Note: the PDK is modified. The flow below ran on IHP SG13G2 with a modified .lib file, in which the cells' delays, pin capacitances and power were randomly rescaled. The results are therefore not those of the original IHP SG13G2. The other PDK files (.lef, .gds, wire RC) are unchanged.

File: src/rtl/multi_core_miner_ctrl_if.sv
// Bundle of host-side and SHA-core-side signals for the multi-core miner controller.
// The master side drives the search request and core results; the slave side is the controller.
interface multi_core_miner_ctrl_if #(
    parameter int NUM_CORES = 4,
    parameter int NONCE_W   = 32,
    parameter int HASH_W    = 256
);
    logic                           start;
    logic                           abort;
    logic [NONCE_W-1:0]             nonce_base;
    logic [HASH_W-1:0]              target;
    logic [NUM_CORES-1:0]           core_begin;
    logic [NUM_CORES*NONCE_W-1:0]   core_nonce;
    logic [NUM_CORES-1:0]           core_done;
    logic [NUM_CORES*HASH_W-1:0]    core_hash;
    logic                           busy;
    logic                           complete;
    logic                           found;
    logic [NONCE_W-1:0]             found_nonce;
    logic [31:0]                    hash_count;

    modport master (
        output start, abort, nonce_base, target, core_done, core_hash,
        input  core_begin, core_nonce, busy, complete, found, found_nonce, hash_count
    );

    modport slave (
        input  start, abort, nonce_base, target, core_done, core_hash,
        output core_begin, core_nonce, busy, complete, found, found_nonce, hash_count
    );
endinterface

File: src/rtl/multi_core_miner_ctrl.sv
// Nonce-search controller: hands interleaved nonces to NUM_CORES SHA cores, relaunches
// each core on a miss, and stops on the first hash at or below the target.
module multi_core_miner_ctrl #(
    parameter int NUM_CORES = 4,
    parameter int NONCE_W   = 32,
    parameter int HASH_W    = 256
) (
    input logic                      clk,
    input logic                      rst,
    multi_core_miner_ctrl_if.slave   bus
);

    typedef enum logic [1:0] {IDLE, LAUNCH, RUN, DONE} state_t;

    state_t               state_q, state_d;
    logic [NONCE_W-1:0]   nonce_q [NUM_CORES];
    logic [NONCE_W-1:0]   nonce_d [NUM_CORES];
    logic [NUM_CORES-1:0] retired_q, retired_d;
    logic [NUM_CORES-1:0] relaunch_q, relaunch_d;
    logic [HASH_W-1:0]    target_q, target_d;
    logic                 found_q, found_d;
    logic [NONCE_W-1:0]   found_nonce_q, found_nonce_d;
    logic [31:0]          hash_count_q, hash_count_d;

    logic                 start_ok;
    logic [NUM_CORES-1:0] accepted;
    logic [NUM_CORES-1:0] valid_vec;
    logic                 win_any;
    logic [NONCE_W-1:0]   win_nonce;
    logic [NONCE_W:0]     step_sum   [NUM_CORES];
    logic [NONCE_W:0]     launch_sum [NUM_CORES];

    function automatic logic [31:0] popcount(input logic [NUM_CORES-1:0] v);
        logic [31:0] cnt;
        cnt = '0;
        for (int k = 0; k < NUM_CORES; k++) cnt = cnt + 32'(v[k]);
        return cnt;
    endfunction

    function automatic logic [31:0] sat_add(input logic [31:0] a, input logic [31:0] b);
        logic [32:0] s;
        s = {1'b0, a} + {1'b0, b};
        return s[32] ? 32'hFFFF_FFFF : s[31:0];
    endfunction

    // Done pulses only count in RUN, for live cores, and never alongside abort.
    always_comb begin
        start_ok  = ((state_q == IDLE) || (state_q == DONE)) && bus.start && !bus.abort;
        accepted  = ((state_q == RUN) && !bus.abort) ? (bus.core_done & ~retired_q) : '0;
        valid_vec = '0;
        win_any   = 1'b0;
        win_nonce = '0;
        for (int i = 0; i < NUM_CORES; i++) begin
            step_sum[i]   = {1'b0, nonce_q[i]} + (NONCE_W+1)'(NUM_CORES);
            launch_sum[i] = {1'b0, bus.nonce_base} + (NONCE_W+1)'(i);
            valid_vec[i]  = accepted[i] && (bus.core_hash[i*HASH_W +: HASH_W] <= target_q);
        end
        for (int i = NUM_CORES - 1; i >= 0; i--) begin
            if (valid_vec[i]) begin
                win_any   = 1'b1;
                win_nonce = nonce_q[i];
            end
        end
    end

    always_comb begin
        nonce_d       = nonce_q;
        retired_d     = retired_q;
        relaunch_d    = '0;
        target_d      = target_q;
        found_d       = found_q;
        found_nonce_d = found_nonce_q;
        hash_count_d  = hash_count_q;
        if (start_ok) begin
            target_d      = bus.target;
            found_d       = 1'b0;
            found_nonce_d = '0;
            hash_count_d  = '0;
            for (int i = 0; i < NUM_CORES; i++) begin
                nonce_d[i]   = launch_sum[i][NONCE_W-1:0];
                retired_d[i] = launch_sum[i][NONCE_W];
            end
        end else if (bus.abort) begin
            found_d = 1'b0;
        end else if (state_q == RUN) begin
            hash_count_d = sat_add(hash_count_q, popcount(accepted));
            if (win_any) begin
                found_d       = 1'b1;
                found_nonce_d = win_nonce;
            end else begin
                for (int i = 0; i < NUM_CORES; i++) begin
                    if (accepted[i]) begin
                        if (step_sum[i][NONCE_W]) begin
                            retired_d[i] = 1'b1;
                        end else begin
                            nonce_d[i]    = step_sum[i][NONCE_W-1:0];
                            relaunch_d[i] = 1'b1;
                        end
                    end
                end
            end
        end
    end

    always_comb begin
        state_d = state_q;
        if (bus.abort) begin
            state_d = IDLE;
        end else begin
            case (state_q)
                IDLE, DONE: if (bus.start) state_d = LAUNCH;
                LAUNCH:     state_d = RUN;
                RUN:        if (win_any || (&retired_d)) state_d = DONE;
                default:    state_d = IDLE;
            endcase
        end
    end

    always_ff @(posedge clk) begin
        if (rst) state_q <= IDLE;
        else     state_q <= state_d;
    end

    always_ff @(posedge clk) begin
        if (rst) begin
            for (int i = 0; i < NUM_CORES; i++) nonce_q[i] <= '0;
            retired_q     <= '0;
            relaunch_q    <= '0;
            target_q      <= '0;
            found_q       <= 1'b0;
            found_nonce_q <= '0;
            hash_count_q  <= '0;
        end else begin
            nonce_q       <= nonce_d;
            retired_q     <= retired_d;
            relaunch_q    <= relaunch_d;
            target_q      <= target_d;
            found_q       <= found_d;
            found_nonce_q <= found_nonce_d;
            hash_count_q  <= hash_count_d;
        end
    end

    // Relaunch pulses are only honoured while still in RUN, so entering DONE emits none.
    always_comb begin
        bus.core_begin  = '0;
        bus.core_nonce  = '0;
        bus.busy        = (state_q == LAUNCH) || (state_q == RUN);
        bus.complete    = (state_q == DONE);
        bus.found       = found_q;
        bus.found_nonce = found_nonce_q;
        bus.hash_count  = hash_count_q;
        if (!bus.abort) begin
            if (state_q == LAUNCH)   bus.core_begin = ~retired_q;
            else if (state_q == RUN) bus.core_begin = relaunch_q;
        end
        for (int i = 0; i < NUM_CORES; i++) bus.core_nonce[i*NONCE_W +: NONCE_W] = nonce_q[i];
    end

endmodule

File: src/flat_wrapper.sv
// flat-port wrapper written by rule: the top's interface ports become plain ports
module multi_core_miner_ctrl_flat 
#(
    parameter int NUM_CORES = 4,
    parameter int NONCE_W   = 32,
    parameter int HASH_W    = 256
)
  (clk, rst, bus_start, bus_abort, bus_nonce_base, bus_target, bus_core_done, bus_core_hash, bus_core_begin, bus_core_nonce, bus_busy, bus_complete, bus_found, bus_found_nonce, bus_hash_count);
  multi_core_miner_ctrl_if #(.NUM_CORES(NUM_CORES), .NONCE_W(NONCE_W), .HASH_W(HASH_W)) bus_i ();
  input logic clk;
  input logic rst;
  input wire logic [$bits(bus_i.start)-1:0] bus_start;
  input wire logic [$bits(bus_i.abort)-1:0] bus_abort;
  input wire logic [$bits(bus_i.nonce_base)-1:0] bus_nonce_base;
  input wire logic [$bits(bus_i.target)-1:0] bus_target;
  input wire logic [$bits(bus_i.core_done)-1:0] bus_core_done;
  input wire logic [$bits(bus_i.core_hash)-1:0] bus_core_hash;
  output wire logic [$bits(bus_i.core_begin)-1:0] bus_core_begin;
  output wire logic [$bits(bus_i.core_nonce)-1:0] bus_core_nonce;
  output wire logic [$bits(bus_i.busy)-1:0] bus_busy;
  output wire logic [$bits(bus_i.complete)-1:0] bus_complete;
  output wire logic [$bits(bus_i.found)-1:0] bus_found;
  output wire logic [$bits(bus_i.found_nonce)-1:0] bus_found_nonce;
  output wire logic [$bits(bus_i.hash_count)-1:0] bus_hash_count;
  assign bus_i.start = bus_start;
  assign bus_i.abort = bus_abort;
  assign bus_i.nonce_base = bus_nonce_base;
  assign bus_i.target = bus_target;
  assign bus_i.core_done = bus_core_done;
  assign bus_i.core_hash = bus_core_hash;
  assign bus_core_begin = bus_i.core_begin;
  assign bus_core_nonce = bus_i.core_nonce;
  assign bus_busy = bus_i.busy;
  assign bus_complete = bus_i.complete;
  assign bus_found = bus_i.found;
  assign bus_found_nonce = bus_i.found_nonce;
  assign bus_hash_count = bus_i.hash_count;
  multi_core_miner_ctrl #(.NUM_CORES(NUM_CORES), .NONCE_W(NONCE_W), .HASH_W(HASH_W)) u_core (.clk(clk), .rst(rst), .bus(bus_i));
endmodule
File: config.mk
export PLATFORM = ihp-sg13g2
export DESIGN_NAME = multi_core_miner_ctrl_flat
export DESIGN_NICKNAME = d
export VERILOG_FILES = /design/src/rtl/multi_core_miner_ctrl_if.sv /design/src/rtl/multi_core_miner_ctrl.sv /design/src/flat_wrapper.sv
export SDC_FILE = /design/constraint.sdc
export NUM_CORES = 2
export LEC_CHECK = 0
export BUFFER_PORTS_ARGS = -buffer_cell sg13g2_buf_2
export CAP_MARGIN = 20
export CELL_PAD_IN_SITES_DETAIL_PLACEMENT = 2
export CELL_PAD_IN_SITES_GLOBAL_PLACEMENT = 2
export CORE_UTILIZATION = 35
export DETAILED_ROUTE_END_ITERATION = 6
export GPL_ROUTABILITY_DRIVEN = 0
export LIB_FILES = /design/modified/sg13g2_stdcell_typ_1p20V_25C.lib
export MAX_ROUTING_LAYER = Metal4
export PLACE_DENSITY_LB_ADDON = 0.1
export SYNTH_ARGS = -nofsm -noshare
export SYNTH_HDL_FRONTEND = slang
export SYNTH_SLANG_ARGS = --single-unit
File: constraint.sdc
create_clock -name clk -period 4.07 [get_ports clk]
set_input_delay 0.814 -clock clk [delete_from_list [all_inputs] [get_ports clk]]
set_output_delay 0.814 -clock clk [all_outputs]
set_load 0.01 [all_outputs]
File: ihp-sg13g2_excerpts/config.mk
# Excerpt of ihp-sg13g2/config.mk
# The design's config.mk overrides what is set with ?=.
export DONT_USE_CELLS += \
sg13g2_lgcp_1 \
sg13g2_sighold \
sg13g2_slgcp_1 \
sg13g2_dfrbp_2
export MIN_ROUTING_LAYER    ?= Metal2
export MAX_ROUTING_LAYER    ?= Metal5
File: ihp-sg13g2_excerpts/tech.lef
# Excerpt of ihp-sg13g2/lef/sg13g2_tech.lef
LAYER Metal2
  TYPE ROUTING ;
  DIRECTION VERTICAL ;
  PITCH 0.48 ;
  WIDTH 0.20 ;
END Metal2
LAYER Metal3
  TYPE ROUTING ;
  DIRECTION HORIZONTAL ;
  PITCH 0.42 ;
  WIDTH 0.20 ;
END Metal3
LAYER Metal4
  TYPE ROUTING ;
  DIRECTION VERTICAL ;
  PITCH 0.48 ;
  WIDTH 0.20 ;
END Metal4
LAYER Metal5
  TYPE ROUTING ;
  DIRECTION HORIZONTAL ;
  PITCH 0.42 ;
  WIDTH 0.20 ;
END Metal5
# Excerpt of ihp-sg13g2/lef/sg13g2_stdcell.lef
SITE CoreSite
  CLASS CORE ;
  SIZE 0.48 BY 3.78 ;
END CoreSite
File: ihp-sg13g2_excerpts/setRC.tcl
# Excerpt of ihp-sg13g2/setRC.tcl
# kohm/um and pF/um, for estimates until the routed wires are extracted.
set_layer_rc -layer Metal2 -resistance 2.53519E-03 -capacitance 1.69121E-04
set_layer_rc -layer Metal3 -resistance 1.54329E-03 -capacitance 1.82832E-04
set_layer_rc -layer Metal4 -resistance 6.31424E-04 -capacitance 1.66454E-04
set_layer_rc -layer Metal5 -resistance 6.84051E-04 -capacitance 8.57431E-05
set_wire_rc -signal -resistance 2.07259E-03 -capacitance 1.73072E-04
set_wire_rc -clock -resistance 2.48603E-03 -capacitance 1.44812E-04
File: ihp-sg13g2_excerpts/modified/cells.lib
/* modified .lib: these are not the original PDK's values */
/* An excerpt, not the whole library; the values are the modified ones that the flow read. It holds,
   for a selection of cell families, the type with the most total area after synthesis. It also
   covers part of the worst setup path after layout. Delay tables are given for some arcs of that
   path, cut to the rows and columns near its slews and loads. The other tables are samples, cut to
   their first index points. Everything else is left out. */
/* /design/modified/sg13g2_stdcell_typ_1p20V_25C.lib (modified) */
library (sg13g2_stdcell_typ_1p20V_25C) {
  delay_model : table_lookup;
  capacitive_load_unit (1,pf);
  leakage_power_unit : "1pW";
  time_unit : "1ns";
  voltage_unit : "1V";
  nom_voltage : 1.2;
  power_lut_template (POWER_7x7ds1) {
    variable_1 : input_transition_time;
    variable_2 : total_output_net_capacitance;
  }
  lu_table_template (TIMING_DELAY_7x7ds1) {
    variable_1 : input_net_transition;
    variable_2 : total_output_net_capacitance;
  }
  power_lut_template (passive_POWER_7x1ds1) {
    variable_1 : input_transition_time;
  }
  cell (sg13g2_a21oi_1) {
    area : 9.072;
    cell_leakage_power : 186.598;
    pin (Y) {
      direction : "output";
      function : "!((A1*A2)+B1)";
      timing () {
        related_pin : "A1";
        timing_sense : negative_unate;
        timing_type : combinational;
        cell_rise (TIMING_DELAY_7x7ds1) {
          index_1 ("0.0186, 0.0966, 0.174");
          index_2 ("0.001, 0.0234, 0.039, 0.0648");
          values ( \
            "0.0356518, 0.135814, 0.204239, 0.31741", \
            "0.0552123, 0.160483, 0.22923, 0.342587", \
            "0.0659198, 0.181224, 0.250846, 0.364387" \
          );
        }
      }
      internal_power () {
        related_pin : "B1";
        rise_power (POWER_7x7ds1) {
          index_1 ("0.0186, 0.0966");
          index_2 ("0.001, 0.0234");
          values ( \
            "0.00167563, 0.00200996", \
            "0.00163122, 0.00182401" \
          );
        }
      }
    }
    pin (A1) {
      direction : "input";
      capacitance : 0.00313448;
    }
    pin (A2) {
      direction : "input";
      capacitance : 0.00317147;
    }
    pin (B1) {
      direction : "input";
      capacitance : 0.00299342;
    }
  }
  cell (sg13g2_and3_2) {
    area : 12.7008;
    pin (X) {
      direction : "output";
      function : "(A*B*C)";
      timing () {
        related_pin : "B";
        timing_sense : positive_unate;
        timing_type : combinational;
        cell_fall (TIMING_DELAY_7x7ds1) {
          index_1 ("0.174, 0.3294");
          index_2 ("0.001, 0.0468");
          values ( \
            "0.129342, 0.190099", \
            "0.166927, 0.231495" \
          );
        }
      }
    }
    pin (A) {
      direction : "input";
      capacitance : 0.00365288;
    }
    pin (B) {
      direction : "input";
      capacitance : 0.00360926;
    }
    pin (C) {
      direction : "input";
      capacitance : 0.00361481;
    }
  }
  cell (sg13g2_and4_1) {
    area : 14.5152;
    cell_leakage_power : 223.306;
    pin (X) {
      direction : "output";
      function : "(A*B*C*D)";
    }
    pin (A) {
      direction : "input";
      capacitance : 0.00338877;
    }
    pin (B) {
      direction : "input";
      capacitance : 0.00356898;
    }
    pin (C) {
      direction : "input";
      capacitance : 0.0035624;
    }
    pin (D) {
      direction : "input";
      capacitance : 0.00357378;
    }
  }
  cell (sg13g2_buf_1) {
    area : 7.2576;
    cell_leakage_power : 231.666;
    pin (X) {
      direction : "output";
      function : "A";
    }
    pin (A) {
      direction : "input";
      capacitance : 0.00215022;
    }
  }
  cell (sg13g2_buf_2) {
    area : 9.072;
    pin (X) {
      direction : "output";
      function : "A";
      timing () {
        related_pin : "A";
        timing_sense : positive_unate;
        timing_type : combinational;
        cell_fall (TIMING_DELAY_7x7ds1) {
          index_1 ("0.0186, 0.0966, 0.174");
          index_2 ("0.001, 0.0468");
          values ( \
            "0.0622687, 0.125019", \
            "0.0992753, 0.163352", \
            "0.123606, 0.189625" \
          );
        }
      }
    }
    pin (A) {
      direction : "input";
      capacitance : 0.0024883;
    }
  }
  cell (sg13g2_dfrbpq_1) {
    area : 48.9888;
    cell_leakage_power : 740.248;
    pin (Q) {
      direction : "output";
      function : "IQ";
      timing () {
        related_pin : "CLK";
        timing_sense : non_unate;
        timing_type : rising_edge;
        cell_rise (TIMING_DELAY_7x7ds1) {
          index_1 ("0.0186, 0.0966");
          index_2 ("0.001, 0.0234, 0.039");
          values ( \
            "0.129739, 0.183891, 0.219844", \
            "0.160923, 0.215553, 0.251601" \
          );
        }
      }
    }
    pin (CLK) {
      direction : "input";
      capacitance : 0.00376676;
      internal_power () {
        rise_power (passive_POWER_7x1ds1) {
          index_1 ("0.0186, 0.0966, 0.174");
          values ( \
            "0.00839557, 0.00810198, 0.00812204" \
          );
        }
      }
    }
    pin (D) {
      direction : "input";
      capacitance : 0.00193068;
    }
    pin (RESET_B) {
      direction : "input";
      capacitance : 0.00691786;
    }
    ff (IQ,IQN) {
      clear : "RESET_B'";
      clocked_on : "CLK";
      next_state : "D";
    }
  }
  cell (sg13g2_inv_1) {
    area : 5.4432;
    cell_leakage_power : 185.229;
    pin (Y) {
      direction : "output";
      function : "!(A)";
      timing () {
        related_pin : "A";
        timing_sense : negative_unate;
        timing_type : combinational;
        cell_rise (TIMING_DELAY_7x7ds1) {
          index_1 ("0.0186, 0.0966, 0.174");
          index_2 ("0.001, 0.0234");
          values ( \
            "0.0152179, 0.0628237", \
            "0.0294767, 0.0942605", \
            "0.0365999, 0.119162" \
          );
        }
      }
    }
    pin (A) {
      direction : "input";
      capacitance : 0.00412913;
    }
  }
  cell (sg13g2_mux2_1) {
    area : 18.144;
    cell_leakage_power : 460.654;
    pin (X) {
      direction : "output";
      function : "(!S*A0)+(S*A1)";
      timing () {
        related_pin : "A0";
        timing_sense : positive_unate;
        timing_type : combinational;
        cell_rise (TIMING_DELAY_7x7ds1) {
          index_1 ("0.0186, 0.0966");
          index_2 ("0.001, 0.0234");
          values ( \
            "0.0777625, 0.147273", \
            "0.112718, 0.182556" \
          );
        }
      }
    }
    pin (A0) {
      direction : "input";
      capacitance : 0.00294738;
    }
    pin (A1) {
      direction : "input";
      capacitance : 0.00305769;
    }
    pin (S) {
      direction : "input";
      capacitance : 0.00535333;
    }
  }
  cell (sg13g2_nand2b_1) {
    area : 9.072;
    cell_leakage_power : 171.062;
    pin (Y) {
      direction : "output";
      function : "!(!A_N*B)";
      internal_power () {
        related_pin : "B";
        rise_power (POWER_7x7ds1) {
          index_1 ("0.0186, 0.0966");
          index_2 ("0.001, 0.0234, 0.039");
          values ( \
            "0.00167041, 0.00179559, 0.00177418", \
            "0.00155212, 0.00168775, 0.0017075" \
          );
        }
      }
    }
    pin (A_N) {
      direction : "input";
      capacitance : 0.00311663;
    }
    pin (B) {
      direction : "input";
      capacitance : 0.00420526;
    }
  }
  cell (sg13g2_nand3_1) {
    area : 9.072;
    pin (Y) {
      direction : "output";
      function : "!(A*B*C)";
      timing () {
        related_pin : "C";
        timing_sense : negative_unate;
        timing_type : combinational;
        cell_fall (TIMING_DELAY_7x7ds1) {
          index_1 ("0.174, 0.3294, 0.6408");
          index_2 ("0.001, 0.0234");
          values ( \
            "0.0709212, 0.17763", \
            "0.0875068, 0.209755", \
            "0.109148, 0.262963" \
          );
        }
      }
    }
    pin (A) {
      direction : "input";
      capacitance : 0.00400288;
    }
    pin (B) {
      direction : "input";
      capacitance : 0.00418319;
    }
    pin (C) {
      direction : "input";
      capacitance : 0.00414105;
    }
  }
  cell (sg13g2_nor2b_1) {
    area : 9.072;
    cell_leakage_power : 197.992;
    pin (Y) {
      direction : "output";
      function : "!(A+!B_N)";
    }
    pin (A) {
      direction : "input";
      capacitance : 0.00318659;
    }
    pin (B_N) {
      direction : "input";
      capacitance : 0.00246986;
    }
  }
  cell (sg13g2_nor4_1) {
    area : 10.8864;
    pin (Y) {
      direction : "output";
      function : "!(A+B+C+D)";
      timing () {
        related_pin : "A";
        timing_sense : negative_unate;
        timing_type : combinational;
        cell_rise (TIMING_DELAY_7x7ds1) {
          index_1 ("0.0966, 0.174");
          index_2 ("0.001, 0.0234, 0.039");
          values ( \
            "0.153865, 0.445454, 0.64583", \
            "0.172233, 0.4665, 0.667274" \
          );
        }
      }
    }
    pin (A) {
      direction : "input";
      capacitance : 0.00325556;
    }
    pin (B) {
      direction : "input";
      capacitance : 0.00327327;
    }
    pin (C) {
      direction : "input";
      capacitance : 0.00323984;
    }
    pin (D) {
      direction : "input";
      capacitance : 0.00308752;
    }
  }
  cell (sg13g2_o21ai_1) {
    area : 9.072;
    cell_leakage_power : 217.821;
    pin (Y) {
      direction : "output";
      function : "!((A1+A2)*B1)";
      timing () {
        related_pin : "A1";
        timing_sense : negative_unate;
        timing_type : combinational;
        cell_fall (TIMING_DELAY_7x7ds1) {
          index_1 ("0.174, 0.3294");
          index_2 ("0.001, 0.0234, 0.039");
          values ( \
            "0.0584259, 0.134094, 0.178134", \
            "0.0724555, 0.165457, 0.214468" \
          );
        }
      }
    }
    pin (A1) {
      direction : "input";
      capacitance : 0.00387728;
    }
    pin (A2) {
      direction : "input";
      capacitance : 0.00384169;
    }
    pin (B1) {
      direction : "input";
      capacitance : 0.00369107;
    }
  }
  cell (sg13g2_or3_1) {
    area : 12.7008;
    cell_leakage_power : 223.119;
    pin (X) {
      direction : "output";
      function : "(A+B+C)";
    }
    pin (A) {
      direction : "input";
      capacitance : 0.0028796;
    }
    pin (B) {
      direction : "input";
      capacitance : 0.00280567;
    }
    pin (C) {
      direction : "input";
      capacitance : 0.00266742;
    }
  }
  cell (sg13g2_or4_1) {
    area : 14.5152;
    pin (X) {
      direction : "output";
      function : "(A+B+C+D)";
      timing () {
        related_pin : "A";
        timing_sense : positive_unate;
        timing_type : combinational;
        cell_fall (TIMING_DELAY_7x7ds1) {
          index_1 ("0.0966, 0.174, 0.3294");
          index_2 ("0.0234, 0.039");
          values ( \
            "0.293467, 0.334413", \
            "0.312592, 0.353193", \
            "0.342315, 0.383624" \
          );
        }
      }
    }
    pin (A) {
      direction : "input";
      capacitance : 0.00287251;
    }
    pin (B) {
      direction : "input";
      capacitance : 0.00277184;
    }
    pin (C) {
      direction : "input";
      capacitance : 0.00273547;
    }
    pin (D) {
      direction : "input";
      capacitance : 0.00264434;
    }
  }
  cell (sg13g2_tiehi) {
    area : 7.2576;
    cell_leakage_power : 152.714;
    pin (L_HI) {
      direction : "output";
      function : "1";
    }
  }
  cell (sg13g2_xnor2_1) {
    area : 14.5152;
    cell_leakage_power : 488.865;
    pin (Y) {
      direction : "output";
      function : "!(A^B)";
      timing () {
        related_pin : "A";
        timing_sense : non_unate;
        timing_type : combinational;
        cell_rise (TIMING_DELAY_7x7ds1) {
          index_1 ("0.0186, 0.0966, 0.174");
          index_2 ("0.001, 0.0234, 0.039");
          values ( \
            "0.0489565, 0.167773, 0.248712", \
            "0.073744, 0.196725, 0.277991", \
            "0.0891425, 0.22173, 0.303699" \
          );
        }
      }
    }
    pin (A) {
      direction : "input";
      capacitance : 0.00657749;
    }
    pin (B) {
      direction : "input";
      capacitance : 0.00595332;
    }
  }
}
# results with the modified .lib
== The excerpt's cells in the synthesized netlist ==
Cells by type
  dfrbpq_1: number 457, total area 22387.9 µm²
  nand2b_1: number 734, total area 6658.8 µm²
  a21oi_1: number 615, total area 5579.3 µm²
  nor2b_1: number 591, total area 5361.6 µm²
  xnor2_1: number 369, total area 5356.1 µm²
  o21ai_1: number 497, total area 4508.8 µm²
  buf_1: number 455, total area 3302.2 µm²
  inv_1: number 462, total area 2514.8 µm²
  nor4_1: number 202, total area 2199.1 µm²
  nand3_1: number 224, total area 2032.1 µm²
  buf_2: number 148, total area 1342.7 µm²
  and4_1: number 64, total area 929.0 µm²
  or3_1: number 50, total area 635.0 µm²
  or4_1: number 25, total area 362.9 µm²
  mux2_1: number 16, total area 290.3 µm²
  and3_2: number 2, total area 25.4 µm²
  tiehi: number 1, total area 7.3 µm²
  types not in the excerpt (20): number 2642, total area 27100.7 µm²
  total: number 7554, total area 90593.9 µm²

== Worst setup path after layout, arc by arc ==
With extracted wires. A load is pins plus wire; the timer also models wire resistance, so a delay can differ from the table's value at that load.
Start of the path
  path kind: input -> register
  arrival at the input port: 0.8140 ns
Arcs
  buf_2: arc A -> X, transitions fall -> fall, input wire delay 0.0000 ns, slew at the input 0.0001 ns, fanout 2, load 0.0099 pF, cell delay 0.0656 ns
  nor2b_1: arc B_N -> Y, transitions fall -> fall, input wire delay 0.0001 ns, slew at the input 0.0277 ns, fanout 2, load 0.0144 pF, cell delay 0.1038 ns
  nor4_1: arc A -> Y, transitions fall -> rise, input wire delay 0.0001 ns, slew at the input 0.1003 ns, fanout 1, load 0.0086 pF, cell delay 0.2543 ns
  nand3_1: arc C -> Y, transitions rise -> fall, input wire delay 0.0001 ns, slew at the input 0.2174 ns, fanout 2, load 0.0221 pF, cell delay 0.1797 ns
  nor3_1: arc A -> Y, transitions fall -> rise, input wire delay 0.0005 ns, slew at the input 0.1555 ns, fanout 3, load 0.0236 pF, cell delay 0.3497 ns
  nand3_1: arc A -> Y, transitions rise -> fall, input wire delay 0.0004 ns, slew at the input 0.3494 ns, fanout 2, load 0.0386 pF, cell delay 0.2972 ns
  or4_1: arc A -> X, transitions fall -> fall, input wire delay 0.0021 ns, slew at the input 0.2694 ns, fanout 2, load 0.0236 pF, cell delay 0.3310 ns
  nor4_1: arc A -> Y, transitions fall -> rise, input wire delay 0.0008 ns, slew at the input 0.1037 ns, fanout 1, load 0.0248 pF, cell delay 0.4648 ns
  and2_1: arc B -> X, transitions rise -> rise, input wire delay 0.0018 ns, slew at the input 0.4986 ns, fanout 2, load 0.0080 pF, cell delay 0.1761 ns
  a221oi_1: arc C1 -> Y, transitions rise -> fall, input wire delay 0.0001 ns, slew at the input 0.0483 ns, fanout 3, load 0.0350 pF, cell delay 0.0911 ns
  and3_2: arc B -> X, transitions fall -> fall, input wire delay 0.0013 ns, slew at the input 0.2384 ns, fanout 3, load 0.0350 pF, cell delay 0.1908 ns
  buf_8: arc A -> X, transitions fall -> fall, input wire delay 0.0004 ns, slew at the input 0.0650 ns, fanout 4, load 0.0397 pF, cell delay 0.1004 ns
  buf_1: arc A -> X, transitions fall -> fall, input wire delay 0.0010 ns, slew at the input 0.0314 ns, fanout 5, load 0.0277 pF, cell delay 0.1254 ns
  a21oi_1: arc A1 -> Y, transitions fall -> rise, input wire delay 0.0002 ns, slew at the input 0.0935 ns, fanout 7, load 0.0463 pF, cell delay 0.2597 ns
  o21ai_1: arc A1 -> Y, transitions rise -> fall, input wire delay 0.0007 ns, slew at the input 0.3079 ns, fanout 1, load 0.0064 pF, cell delay 0.0923 ns
  a21oi_1: arc A1 -> Y, transitions fall -> rise, input wire delay 0.0001 ns, slew at the input 0.0575 ns, fanout 1, load 0.0059 pF, cell delay 0.0680 ns
End of the path
  arrival time: 3.9737 ns
  required time: 4.3207 ns
  slack: 0.3470 ns

# results with the modified .lib
==> run metrics <==
vias=61.09k; fmax=0.2686 GHz; detailed placer's ending HPWL=372800 um; worst hold start=u_core.target_q[254]; register bit total from synthesis=457; Clock Sinks=457; worst path arrival time=3.97 ns; highest routed layer=Metal4; mux cell area share after synthesis=0.3204%; startpoint type of the worst setup path=primary input; number of tapcells=0; die width=543.8 um; total leakage power=23560 nW; Initial Util=35.19%; vias in the first global route=64.11k; DRT Wirelength=421900 um; clk_skew=0.01833 ns; pwr/cell area=122.1 mW/mm2; routed length on Metal4=17450 um; CTS clk-pin slew, worst paths=0.03 ns; CTS Hold Bufs=0; Crit. Startpoint=bus_core_hash[381]; Final Cycle Share=91.47%; post-DR wirelength/cell=44.40 um; Power Total=13.44 mW; first-pass GRT wire length=578100 um; maxcap violations=0; H-tree depth=4; CTS Buffer Depth=3; DRT Pass-1 Iters=5; crit end category=flip-flop; syn avg cell area=11.99 um2; share of cells above drive strength 1=18.40%; RSZ-0062 raised after global routing=no; endpoints failing setup=0; outcome=finished, violations left; synthesis-to-layout area growth=21.51%; Worst Path Max Fanout=7; Yosys cell types=37; GRT Util Overall=24.39%; Slew Viols, Final=0; CTS tree=done; core area=0.2575 mm2; root buf cell=buf_16; ANT nets after route=0; post-synthesis compound-gate area fraction=16.83%; port buffer count=1518; sequential-to-total area share from yosys stat=24.71%; post-DR vias/cell=6.427; Synth Warn #=1; I/O pin cnt=1519; Simple-Gate Fraction of Synth Area=38.14%; Mapped Cells=7554; GR Overflow Total=0; Peak VDD IR=10.51 mV; hold crit path type=flip-flop to flip-flop; nets=10.81k; largest family of logic cells by synthesized area=simple AND/OR/NAND/NOR gates; min cycle time layout=3.723 ns; num rows=134; die area=0.2957 mm2; largest net degree at the start of global routing=17; post-synthesis cell area=0.09060 mm2; Req. time, crit path=4.32 ns; Chip Height=543.8 um; DR iter-0 viols=4573; pins over their fanout limit=1; crit path kind=primary input to flip-flop; final hold vios=0; XOR/XNOR Fraction of Synth Area=10.14%; worst skew pair latency=0.37 ns; initial antenna violation count=11; worst reg2reg path startpoint=u_core.target_q[121]; Metal2 WL=198600 um; CTS Buf Count=75; violated checks=max-fanout violations; Slew headroom=72.80%; DR DRC count=0; Worst Max-Slew Pin Slew=0.6820 ns; Metal3 WL=205900 um; setup TNS=0 ns
## timing repair
| item | CTS | global route |
|---|---|---|
| setup endpoints to repair | 0 | 5 |
| setup buffers | 0 | 0 |
| gates resized for setup | 0 | 1 |
## worst max-delay path, stage by stage
cell	delay (ns)
buf_2	0.07
nor2b_1	0.10
nor4_1	0.25
nand3_1	0.18
nor3_1	0.35
nand3_1	0.30
or4_1	0.33
nor4_1	0.46
and2_1	0.18
a221oi_1	0.09
and3_2	0.19
buf_8	0.10
buf_1	0.13
a21oi_1	0.26
o21ai_1	0.09
a21oi_1	0.07
## layer usage
metal   vias up  track usage (%)
Metal2    30030            39.47
Metal4        0           0.9680
Metal5        -                -
Metal1    29400                -
Metal3     1653            31.13
## cell families (layout without fill, tap and decap cells)
family / Yosys count / in the layout
simple gates: 3768 / 3768
mux: 16 / 16
flops: 457 / 457
buf+inv: 1173 / 2658
compound gates: 1506 / 1506
xor+xnor: 633 / 633
other cells: 1 / 466
## registers in the layout, indices dropped and copies added, names as in the netlist
register,count
u_core.bus.core_nonce,126
u_core.bus.found,1
u_core.bus.found_nonce,32
u_core.bus.hash_count,32
u_core.relaunch_q,4
u_core.retired_q,4
u_core.state_q,2
u_core.target_q,256
## cell usage in the layout, fill, tap and decap left out, types with 66 or more instances in the layout
cell and instances:
nand3_1 224, nor2_1 283, a221oi_1 206, a21o_1 66, buf_1 492, tiehi 457, nor3_1 174, nor2b_1 591
xnor2_1 369, nand2_1 851, and2_1 97, buf_16 82, dfrbpq_1 457, o21ai_1 497, a22oi_1 121, a21oi_1 615
inv_1 464, nand2b_1 734, buf_2 1575, and3_1 68, nor4_1 201, xor2_1 264, nand4_1 273
## final timing paths
check / cells past startpoint / slack (ns) / to
setup / recovery: 16 / 0.35 / u_core.bus.core_nonce[21]
hold / removal: 2 / 0.24 / u_core.target_q[254]
setup reg to reg: 16 / 0.50 / u_core.bus.core_nonce[21]
hold reg to reg: 2 / 0.24 / u_core.target_q[254]
## synthesized netlist by cell type, drive strengths merged
cell type	n	share of area, %
a21o	66	0.93
a21oi	616	6.2
a221oi	206	3.3
a22oi	121	1.4
and2	97	0.97
and3	70	0.98
and4	64	1.0
buf	711	7.1
dfrbpq	457	25
inv	462	2.8
mux2	16	0.32
nand2	851	6.8
nand2b	735	7.4
nand3	224	2.2
nand3b	57	0.80
nand4	273	3.3
nor2	284	2.3
nor2b	593	5.9
nor3	183	1.9
nor4	230	3.1
o21ai	497	5.0
or2	32	0.32
or3	50	0.70
or4	25	0.40
tiehi	1	0.0080
xnor2	369	5.9
xor2	264	4.2
## through the flow
stage	hold WS, ns	cells	util (%)	cell area [um2]	setup slack, ns
6_report	0.2376	9504	42.76	110100	0.3470
5_1_grt	0.2534	9504	42.76	110100	0.06684
4_1_cts	0.2410	9495	42.73	110000	0.2474
3_5_place_dp	0.2348	9411	41.29	106300	-0.1539
3_3_place_gp	0.2281	9411	41.29	106300	-0.09965
2_1_floorplan	0.2350	8010	-	93910	1.128
## report_power, final
group	switching [mW]	total [mW]	internal [mW]
combinational	1.80	3.14	1.35
clock	1.86	5.11	3.23
sequential	0.343	5.18	4.84
total	4.00	13.4	9.41
## layout make-up
cell class	count	area (um2)
Antenna cell	9	48.99
Clock buffer	82	3720
Clock inverter	2	10.89
Fill cell	18480	147400
Inverter	462	2515
Multi-Input combinational cell	5923	59290
Sequential cell	457	22390
Tie cell	457	3317
Timing Repair Buffer	2112	18800
Note: power is estimated with default switching activity, not from simulation.
